[src/rtl/fetch_sequencer.sv]
// Instruction fetch/sequencing unit: owns PC and IR and runs the 4-phase fetch loop.
// Optional feature macro FETCH_SINGLE_STEP_EN adds a step input and a pause state.
module fetch_sequencer #(
    parameter int                ADDR_W   = 5,
    parameter int                DATA_W   = 8,
    parameter int                OP_W     = 3,
    parameter logic [ADDR_W-1:0] RESET_PC = '0
) (
    input  logic              clk,
    input  logic              rst,
    output logic [ADDR_W-1:0] mem_addr,
    output logic              mem_rd,
    input  logic [DATA_W-1:0] mem_rdata,
    output logic [OP_W-1:0]   opcode,
    output logic [ADDR_W-1:0] operand,
    output logic              ir_valid,
    input  logic              jump,
    input  logic              skip,
    input  logic              Halt,
    input  logic              acc_zero,
    output logic              halted
`ifdef FETCH_SINGLE_STEP_EN
    ,
    input  logic              step
`endif
);

    localparam logic [2:0] S_FETCH  = 3'd0;
    localparam logic [2:0] S_LOAD   = 3'd1;
    localparam logic [2:0] S_DECODE = 3'd2;
    localparam logic [2:0] S_EXEC   = 3'd3;
    localparam logic [2:0] S_HALT   = 3'd4;
`ifdef FETCH_SINGLE_STEP_EN
    localparam logic [2:0] S_PAUSE  = 3'd5;
`endif

    logic [2:0]        state;
    logic [2:0]        state_next;
    logic [ADDR_W-1:0] pc;
    logic [ADDR_W-1:0] pc_inc;
    logic [DATA_W-1:0] ir;

    assign pc_inc = pc + ADDR_W'(1);

    // Controller outputs only matter in EXEC; Halt wins over jump, jump over skip.
    always_comb begin
        state_next = state;
        case (state)
            S_FETCH:  state_next = S_LOAD;
            S_LOAD:   state_next = S_DECODE;
            S_DECODE: state_next = S_EXEC;
            S_EXEC: begin
                if (Halt)
                    state_next = S_HALT;
                else
`ifdef FETCH_SINGLE_STEP_EN
                    state_next = S_PAUSE;
`else
                    state_next = S_FETCH;
`endif
            end
            S_HALT:   state_next = S_HALT;
`ifdef FETCH_SINGLE_STEP_EN
            S_PAUSE:  state_next = step ? S_FETCH : S_PAUSE;
`endif
            default:  state_next = S_FETCH;
        endcase
    end

    always_ff @(posedge clk or posedge rst) begin
        if (rst) begin
            state <= S_FETCH;
            pc    <= RESET_PC;
            ir    <= '0;
        end else begin
            state <= state_next;
            if (state == S_LOAD) begin
                ir <= mem_rdata;
                pc <= pc_inc;
            end else if (state == S_EXEC && !Halt) begin
                // PC already points past this instruction, so one more increment skips a word.
                if (jump)
                    pc <= ir[ADDR_W-1:0];
                else if (skip && acc_zero)
                    pc <= pc_inc;
            end
        end
    end

    assign mem_addr = pc;
    assign opcode   = ir[DATA_W-1 -: OP_W];
    assign operand  = ir[ADDR_W-1:0];
    assign mem_rd   = (state == S_FETCH);
    assign ir_valid = (state == S_DECODE) || (state == S_EXEC);
    assign halted   = (state == S_HALT);

endmodule

[config.mk]
export PLATFORM = ihp-sg13g2
export DESIGN_NAME = fetch_sequencer
export DESIGN_NICKNAME = d
export VERILOG_FILES = /design/src/rtl/fetch_sequencer.sv
export SDC_FILE = /design/constraint.sdc
export NUM_CORES = 1
export LEC_CHECK = 0
export BUFFER_PORTS_ARGS = -buffer_cell sg13g2_buf_2
export CELL_PAD_IN_SITES_DETAIL_PLACEMENT = 0
export CELL_PAD_IN_SITES_GLOBAL_PLACEMENT = 2
export CORE_MARGIN = 20
export CORE_UTILIZATION = 36
export CTS_BUF_LIST = sg13g2_buf_4
export DETAILED_ROUTE_END_ITERATION = 12
export MAX_ROUTING_LAYER = Metal4
export PLACE_DENSITY_LB_ADDON = 0.1
export SLEW_MARGIN = 20
export SYNTH_ARGS = -nofsm -noshare
export SYNTH_HDL_FRONTEND = slang
export SYNTH_SLANG_ARGS = --single-unit
export TNS_END_PERCENT = 5
[constraint.sdc]
create_clock -name clk -period 2.6 [get_ports clk]
set_clock_uncertainty 0.1 [all_clocks]
set_input_delay 0.13 -clock clk [delete_from_list [all_inputs] [get_ports clk]]
set_output_delay 0.13 -clock clk [all_outputs]
set_load 0.005 [all_outputs]
==> impl_metrics.env, run 1 <==
export IMPL_n_antenna_cell=0
export IMPL_yosysWarnings=1
export IMPL_fin_util_pct=48.4
export IMPL_ctsResizeCount=0
export IMPL_synth_area_mm2=0.00141
export IMPL_hpwl_mm=2.06
export IMPL_total_power_mw=1.04
export IMPL_drc_errors=0
export IMPL_numClockSinks=16
export IMPL_num_rows=15
export IMPL_cts_hold_buf=0
export IMPL_ys_top_cells_by_area="dfrbpq_1 (56%), mux2_1 (10%), o21ai_1 (5.1%)"
export IMPL_clockBufferDepth=2
export IMPL_slew_headroom_pct=90.0
export IMPL_synth_avg_cell_area_um2=19.6
export IMPL_fin_worst_hold_slack_ps=38.2
export IMPL_clk_latency_ps=180
export IMPL_dieArea_mm2=0.0105
export IMPL_first_pass_iters=3
export IMPL_num_vias=564
export IMPL_fin_setup_tns_ps=0
export IMPL_vdd_drop_max_mv=3.79
export IMPL_chipWidth_um=103
export IMPL_worstPathCellList="nand2b_2 -> o21ai_1 -> buf_1 -> nand4_1 -> o21ai_1 -> a22oi_1"
export IMPL_ys_seq_area_share_pct=55.6
export IMPL_fmax_mhz=760
export IMPL_cts_htree_levels=2
export IMPL_synth_seq_cells=16
export IMPL_cts_root_buf="buf_4"
export IMPL_gp_congestion=0.629
export IMPL_seqPwrFrac_pct=54.6
export IMPL_grt_pass1_vias=628
export IMPL_critPathMaxStageDelay_ps=230
export IMPL_initial_core_util_pct=39.8
export IMPL_synthFlopType="dfrbpq_1"
export IMPL_antenna_left=0
export IMPL_vias_per_cell=5.22
export IMPL_cpMostUsedCell="o21ai_1"
export IMPL_cts_buffers=5
export IMPL_yosysUniqueCellTypes=20
export IMPL_crit_path_end_kind="flip-flop"
export IMPL_area_growth_pct=21.4
export IMPL_combPwrFrac_pct=33.7
export IMPL_grt_max_degree=9
export IMPL_cp_start_kind="flip-flop"
export IMPL_tritoncts="built"
export IMPL_cts_setup_buffers=0
export IMPL_synth_commonest_cells="dfrbpq_1 (16), mux2_1 (8), o21ai_1 (8), inv_1 (6), nor3_1 (6)"
export IMPL_cp_top_family="compound AO/OA/AOI/OAI gates"
export IMPL_final_hold_violation_count=0
export IMPL_max_cap_violations=0
export IMPL_yosys_area_top_type="dfrbpq_1"
export IMPL_p_leak_nw=119
export IMPL_wl_metal2_mm=1.38
export IMPL_status="complete, no violations"
export IMPL_first_iter_violations=19
export IMPL_metal4_usage_pct=0
export IMPL_setup_viol=0
export IMPL_die_h_um=103
export IMPL_path_max_fanout=8
export IMPL_grt_usage_pct=5.05
export IMPL_intPower_mw=0.773
export IMPL_critPathSlowestCell="buf_1"
export IMPL_swShare_pct=25.8
export IMPL_wl_per_cell_um=23.6
export IMPL_syn_num_nets=86
export IMPL_drv_fanout=0
export IMPL_ios=30
export IMPL_power_density_mw_per_mm2=609
export IMPL_tightest_slew_ps=251
export IMPL_core_area_mm2=0.00354
export IMPL_critPathArrivalTime_ps=1270
export IMPL_metal3_length_mm=1.17
export IMPL_yosys_area_top_type_share_pct=55.6
export IMPL_yosysMostFrequentCell="dfrbpq_1"
export IMPL_holdCritPathClass="input port to flip-flop"
export IMPL_clk_pin_slew_worst_paths_ps=40
export IMPL_use_metal3_pct=6.06
export IMPL_drive_gt1_share_pct=34.3
export IMPL_antenna_found_initial=0
export IMPL_well_tap_count=0
export IMPL_wl_metal4_um=6
export IMPL_period_minus_slack_ps=1320
export IMPL_fin_crit_sh_pct=50.6
export IMPL_rsz0062_at_grt="false"
export IMPL_syn_inst=72
export IMPL_wirelength_mm=2.55
export IMPL_slew_viol_final=0
export IMPL_crit_buf_inv=1
export IMPL_critical_path_required_ps=2550
export IMPL_switchingPower_mw=0.269
export IMPL_critPathKind="flip-flop to flip-flop"
export IMPL_grt_pass1_wl_mm=3.94
export IMPL_grt_busiest_layer="Metal2"
export IMPL_final_nets=124
export IMPL_grt_overflow=0
export IMPL_portBuffers=29
export IMPL_use_metal2_pct=8.73
export IMPL_clkPwrFrac_pct=11.7
## cell families (layout without fill, tap and decap cells)
kind of cell	count (synthesis)	count (layout)	share of synthesized area, %
AOI/OAI and AO/OA	14	14	9.77
xor gates and xnor gates	1	1	1.03
buffers and inverters	9	45	7.34
DFF	16	16	55.6
muxes	8	8	10.3
and+or+nand+nor	24	24	16.0
## path summary, 6_finish.rpt
path	startpoint	end	slack [ps]	cells past startpoint
min reg2reg	mem_addr[4]	mem_addr[4]	190	2
max	state[2]	mem_addr[2]	1280	6
max reg2reg	state[2]	mem_addr[2]	1280	6
min	mem_rdata[4]	ir[4]	40	2
max in group asynchronous	rst	ir[3]	1790	4
min in group asynchronous	rst	ir[6]	140	2
## state kept, by name (all words and copies together), names as in the netlist
signal    flops
ir            8
mem_addr      5
state         3
## layout by cell type (no fill, tap or decap), types with 2 or more instances in the layout
| master | n |
|---|---|
| a22oi_1 | 4 |
| buf_1 | 5 |
| buf_2 | 29 |
| buf_4 | 5 |
| dfrbpq_1 | 16 |
| inv_1 | 6 |
| mux2_1 | 8 |
| nand2_1 | 2 |
| nand2b_2 | 2 |
| nand4_1 | 2 |
| nor2_1 | 5 |
| nor2b_1 | 2 |
| nor3_1 | 6 |
| o21ai_1 | 8 |
## metal layers
| layer | part of all wire (%) | up-vias |
|---|---|---|
| Metal1 | - | 337 |
| Metal5 | 0 | - |
| Metal4 | 0.24 | 0 |
| Metal3 | 46 | 2 |
| Metal2 | 54 | 225 |
## per-stage QoR
stage / cell area [um^2] / cells / worst slack (ps)
after detailed placement: 1640 / 103 / 1280
final: 1710 / 108 / 1280
after global routing: 1710 / 108 / 1130
after global placement: 1640 / 103 / 1310
after floorplan: 1410 / 72 / 1610
after CTS: 1710 / 108 / 1280
## area by class of cell
type,count,area [um^2]
fill,223,1830
sequential,16,784
multi-input combinational,47,523
timing repair buffer,34,299
clock buffer,5,72.6
inverter,6,32.7
## power by group through the flow
stage	logic, mW	clock network [mW]	registers (mW)
after detailed placement	0.360	0	0.576
after floorplan	0.266	0	0.564
after CTS	0.362	0.127	0.572
after global placement	0.360	0	0.573
after global routing	0.397	0.135	0.586
final	0.352	0.122	0.569
Power figures use the tool's default switching activity.
==> inputs of run 2 (changes only) <==
--- a/config.mk
+++ b/config.mk
@@ -9,7 +9,7 @@
 export CELL_PAD_IN_SITES_DETAIL_PLACEMENT = 0
 export CELL_PAD_IN_SITES_GLOBAL_PLACEMENT = 2
 export CORE_MARGIN = 20
-export CORE_UTILIZATION = 36
+export CORE_UTILIZATION = 30
 export CTS_BUF_LIST = sg13g2_buf_4
 export DETAILED_ROUTE_END_ITERATION = 12
 export MAX_ROUTING_LAYER = Metal4
==> constraint.sdc (replaced) <==
create_clock -name clk -period 1.2 [get_ports clk]
set_clock_uncertainty 0.1 [all_clocks]
set_input_delay 0.06 -clock clk [delete_from_list [all_inputs] [get_ports clk]]
set_output_delay 0.06 -clock clk [all_outputs]
set_load 0.005 [all_outputs]
==> impl_metrics.env, run 2 (same netlist as run 1, synthesis figures left out) <==
export IMPL_antenna_left=0
export IMPL_clk_pin_slew_worst_paths_ps=40
export IMPL_initial_core_util_pct=32.2
export IMPL_critPathArrivalTime_ps=1000
export IMPL_power_density_mw_per_mm2=1220
export IMPL_slew_headroom_pct=91.4
export IMPL_ios=30
export IMPL_seqPwrFrac_pct=51.6
export IMPL_drv_fanout=0
export IMPL_crit_path_end_kind="flip-flop"
export IMPL_vias_per_cell=5.13
export IMPL_wl_metal4_um=9
export IMPL_drc_errors=0
export IMPL_clkPwrFrac_pct=11.3
export IMPL_largest_register_ffs=8
export IMPL_swShare_pct=25.7
export IMPL_fmax_mhz=965
export IMPL_cts_htree_levels=2
export IMPL_combPwrFrac_pct=37.2
export IMPL_fillCellCount=286
export IMPL_place_ws_ps=74.5
export IMPL_well_tap_count=0
export IMPL_portBuffers=29
export IMPL_grt_pass1_wl_mm=4.54
export IMPL_first_pass_iters=4
export IMPL_multi_input_area_um2=523
export IMPL_metal3_length_mm=1.27
export IMPL_drive_gt1_share_pct=33.1
export IMPL_setup_slack_ps=164
export IMPL_wl_metal2_mm=1.52
export IMPL_num_rows=17
export IMPL_chipWidth_um=109
export IMPL_wl_per_cell_um=22.6
export IMPL_register_area_um2=784
export IMPL_rsz0062_at_grt="false"
export IMPL_p_leak_nw=162
export IMPL_layoutNonFillerInstCount=124
export IMPL_area_growth_pct=36.9
export IMPL_final_nets=140
export IMPL_r2r_start="state[2]"
export IMPL_placedCellCount=108
export IMPL_grt_pass1_vias=719
export IMPL_cp_start_kind="input port"
export IMPL_max_cap_violations=0
export IMPL_numClockSinks=16
export IMPL_grt_overflow=0
export IMPL_worstReg2RegEnd="mem_addr[0]"
export IMPL_cts_buffers=5
export IMPL_vdd_drop_max_mv=5.62
export IMPL_first_iter_violations=45
export IMPL_holdCritPathClass="input port to asynchronous set/reset pin"
export IMPL_slew_viol_final=0
export IMPL_n_antenna_cell=0
export IMPL_clk_latency_ps=180
export IMPL_total_power_mw=2.35
export IMPL_critPathKind="input port to flip-flop"
export IMPL_die_h_um=109
export IMPL_reg2regPathDepth=5
export IMPL_r2r_setup_slack_ps=190
export IMPL_tightest_slew_ps=216
export IMPL_grt_max_degree=9
export IMPL_switchingPower_mw=0.604
export IMPL_period_minus_slack_ps=1040
export IMPL_setup_viol=0
export IMPL_wirelength_mm=2.80
export IMPL_fin_setup_tns_ps=0
export IMPL_core_area_mm2=0.00438
export IMPL_num_vias=636
export IMPL_layout_common_cells="buf_2 (32), dfrbpq_1 (16), dlygate4sd3_1 (9)"
export IMPL_clockBufferDepth=2
export IMPL_antenna_found_initial=0
export IMPL_intPower_mw=1.74
export IMPL_fin_util_pct=44.1
export IMPL_gp_congestion=0.639
export IMPL_status="complete, no violations"
export IMPL_fin_crit_sh_pct=86.4
export IMPL_final_hold_violation_count=0
export IMPL_path_max_fanout=8
export IMPL_dieArea_mm2=0.0118
export IMPL_grt_usage_pct=5.10
export IMPL_tritoncts="built"
export IMPL_hpwl_mm=2.20
export IMPL_critical_path_required_ps=1170
export IMPL_top_register="ir"
export IMPL_final_common_cell="buf_2"
export IMPL_cts_root_buf="buf_4"
-- run 2: layer usage --
layer / GRT usage, % / share of wire [%] / vias to the layer above
Metal4: 0 / 0.32 / 0
Metal5: - / 0 / -
Metal3: 5.85 / 45 / 4
Metal1: - / - / 371
Metal2: 9.18 / 54 / 261
-- run 2: layout make-up --
class | count | area share (%)
clock buffers | 5 | 3.76
repair buffers | 50 | 26.9
multi-input cells | 47 | 27.1
flip-flops and latches | 16 | 40.6
inverters | 6 | 1.69
-- run 2: how the worst max path moves through the flow --
| stage | from | to | depth (start not counted) |
|---|---|---|---|
| after floorplan | state[2] | mem_addr[2] | 5 |
| after global placement | state[2] | mem_addr[4] | 6 |
| after detailed placement | state[2] | mem_addr[4] | 6 |
| after CTS | state[2] | mem_addr[4] | 6 |
| after global routing | state[2] | mem_addr[4] | 5 |
| final | Halt | mem_addr[0] | 6 |
-- run 2: stage by stage --
step | area (um^2) | hold WS, ps
after global placement | 1690 | 149
after global routing | 1930 | 121
after floorplan | 1410 | 76.8
final | 1930 | 104
after detailed placement | 1690 | 150
after CTS | 1910 | 108
-- run 2: power groups by stage --
stage          Sequential, mW  Combinational [mW]  Clock (mW)
2_1_floorplan            1.22               0.576           0
3_3_place_gp             1.22               0.865           0
3_5_place_dp             1.22               0.860           0
4_1_cts                  1.22               0.879       0.274
5_1_grt                  1.24               0.992       0.298
6_report                 1.21               0.872       0.264
-- run 2: critical path, stage by stage --
cell and delay, ps:
dlygate4sd3_1 360, buf_2 80, nor3_1 130, or2_1 180
and3_1 150, nor3_1 40
-- run 2: repair_timing --
item                                    4_1_cts  5_1_grt
endpoints found under the setup margin        0        2
setup buffers                                 0        2
gates resized for setup                       0        0
hold buffers                                  9        0
endpoints found under the hold margin         9        0
==> inputs of run 3 (changes only) <==
--- a/config.mk
+++ b/config.mk
@@ -8,7 +8,6 @@
 export BUFFER_PORTS_ARGS = -buffer_cell sg13g2_buf_2
 export CELL_PAD_IN_SITES_DETAIL_PLACEMENT = 0
 export CELL_PAD_IN_SITES_GLOBAL_PLACEMENT = 2
-export CORE_MARGIN = 20
 export CORE_UTILIZATION = 30
 export CTS_BUF_LIST = sg13g2_buf_4
 export DETAILED_ROUTE_END_ITERATION = 12
==> impl_metrics.env, run 3 (same netlist as run 1, synthesis figures left out) <==
export IMPL_status="complete, no violations"
export IMPL_grt_pass1_vias=716
export IMPL_fin_worst_hold_slack_ps=112
export IMPL_top_register="ir"
export IMPL_clk_pin_slew_worst_paths_ps=40
export IMPL_critPathMaxStageDelay_ps=360
export IMPL_slew_viol_final=0
export IMPL_cpMostUsedCell="buf_2"
export IMPL_metal4_usage_pct=0
export IMPL_grt_max_degree=9
export IMPL_num_vias=663
export IMPL_switchingPower_mw=0.621
export IMPL_final_hold_violation_count=0
export IMPL_numClockSinks=16
export IMPL_drv_fanout=0
export IMPL_num_rows=17
export IMPL_r2r_start="state[2]"
export IMPL_setup_viol=0
export IMPL_first_pass_iters=4
export IMPL_use_metal2_pct=10.2
export IMPL_critPathSlowestCell="dlygate4sd3_1"
export IMPL_slew_headroom_pct=90.3
export IMPL_drive_gt1_share_pct=31.2
export IMPL_p_leak_nw=164
export IMPL_ios=30
export IMPL_tritoncts="built"
export IMPL_hpwl_mm=2.16
export IMPL_fin_crit_sh_pct=89.4
export IMPL_whs_path_depth=4
export IMPL_wl_per_cell_um=23.1
export IMPL_drc_errors=0
export IMPL_portBuffers=29
export IMPL_die_h_um=104
export IMPL_antenna_left=0
export IMPL_dieArea_mm2=0.0107
export IMPL_critical_path_required_ps=1150
export IMPL_holdCritPathClass="input port to flip-flop"
export IMPL_initial_core_util_pct=32.2
export IMPL_reg2regPathDepth=6
export IMPL_fillCellCount=278
export IMPL_clockBufferDepth=2
export IMPL_placedCellCount=108
export IMPL_core_area_mm2=0.00438
export IMPL_rsz0062_at_grt="false"
export IMPL_layout_common_cells="buf_2 (31), dfrbpq_1 (16), dlygate4sd3_1 (10), buf_1 (10)"
export IMPL_grt_pass1_wl_mm=4.65
export IMPL_fin_util_pct=44.0
export IMPL_final_nets=141
export IMPL_well_tap_count=0
export IMPL_fmax_mhz=932
export IMPL_combPwrFrac_pct=36.2
export IMPL_period_minus_slack_ps=1070
export IMPL_clkPwrFrac_pct=11.6
export IMPL_final_common_cell="buf_2"
export IMPL_cts_buffers=5
export IMPL_gp_congestion=0.604
export IMPL_cts_htree_levels=2
export IMPL_swShare_pct=26.4
export IMPL_fin_setup_tns_ps=0
export IMPL_crit_path_end_kind="flip-flop"
export IMPL_crit_start="Halt"
export IMPL_largest_register_ffs=8
export IMPL_total_power_mw=2.35
export IMPL_grt_busiest_layer="Metal2"
export IMPL_grt_usage_pct=5.78
export IMPL_power_density_mw_per_mm2=1220
export IMPL_critPathKind="input port to flip-flop"
export IMPL_path_max_fanout=7
export IMPL_use_metal3_pct=6.80
export IMPL_antenna_found_initial=0
export IMPL_cp_start_kind="input port"
export IMPL_chipWidth_um=104
export IMPL_critPathArrivalTime_ps=1030
export IMPL_area_growth_pct=36.8
export IMPL_n_antenna_cell=0
export IMPL_worstPathCellList="dlygate4sd3_1 -> buf_2 -> nor3_1 -> or2_1 -> buf_2 -> o21ai_1 -> a22oi_1"
export IMPL_cts_root_buf="buf_4"
export IMPL_vias_per_cell=5.30
export IMPL_grt_overflow=0
export IMPL_layoutNonFillerInstCount=125
export IMPL_clk_latency_ps=180
export IMPL_max_cap_violations=0
export IMPL_vdd_drop_max_mv=6.71
export IMPL_tightest_slew_ps=242
export IMPL_seqPwrFrac_pct=52.1
export IMPL_first_iter_violations=35
export IMPL_intPower_mw=1.73
export IMPL_wirelength_mm=2.89
export IMPL_min_from="jump"
-- run 3: cell count changes in the layout (fill, tap and decap cells not counted) --
| cell | delta |
|---|---|
| buf_1 | +2 |
| buf_2 | -1 |
| buf_8 | -1 |
| dlygate4sd3_1 | +1 |
-- run 3: routing by layer --
layer | wire (um) | part of all wire (%)
Metal5 | 0 | 0
Metal4 | 10 | 0.35
Metal2 | 1620 | 56
Metal3 | 1270 | 44
-- run 3: power by group through the flow --
| stage | clock network (mW) | registers [mW] | logic (mW) |
|---|---|---|---|
| finish | 0.273 | 1.23 | 0.851 |
| detailed placement | 0 | 1.23 | 0.834 |
| CTS | 0.284 | 1.23 | 0.856 |
| global route | 0.308 | 1.26 | 0.950 |
| floorplan | 0 | 1.22 | 0.576 |
| global placement | 0 | 1.23 | 0.830 |
-- run 3: path summary, 6_finish.rpt --
kind | slack (ps) | end
worst max register to register | 160 | mem_addr[4]
worst min-delay path | 110 | mem_addr[1]
worst max-delay path | 130 | mem_addr[4]
max in group asynchronous | 320 | ir[3]
worst min register to register | 200 | mem_addr[3]
min in group asynchronous | 370 | ir[5]
-- run 3: worst max-delay path: cells and delay by family --
family | cells | cell delay [ps]
compound gates | 2 | 140
simple gates | 2 | 260
buf+inv | 3 | 560
-- run 3: timing repair --
item / 4_1_cts / 5_1_grt
setup buffers: 0 / 2
gates resized for setup: 0 / 0
endpoints found under the hold margin: 10 / 0
endpoints found under the setup margin: 0 / 3
hold buffers: 10 / 0
-- run 3: area by class of cell --
type	count	area (um^2)	area share [%]
Clock buffer	5	72.6	3.76
Inverter	6	32.7	1.69
Multi-Input combinational cell	47	523	27.1
Sequential cell	16	784	40.6
Timing Repair Buffer	51	517	26.8
-- run 3: stage by stage --
step                area [um^2]  setup slack (ps)
floorplan                  1410               211
global placement           1680               136
detailed placement         1680               113
CTS                        1910               101
global route               1930              40.6
finish                     1930               127
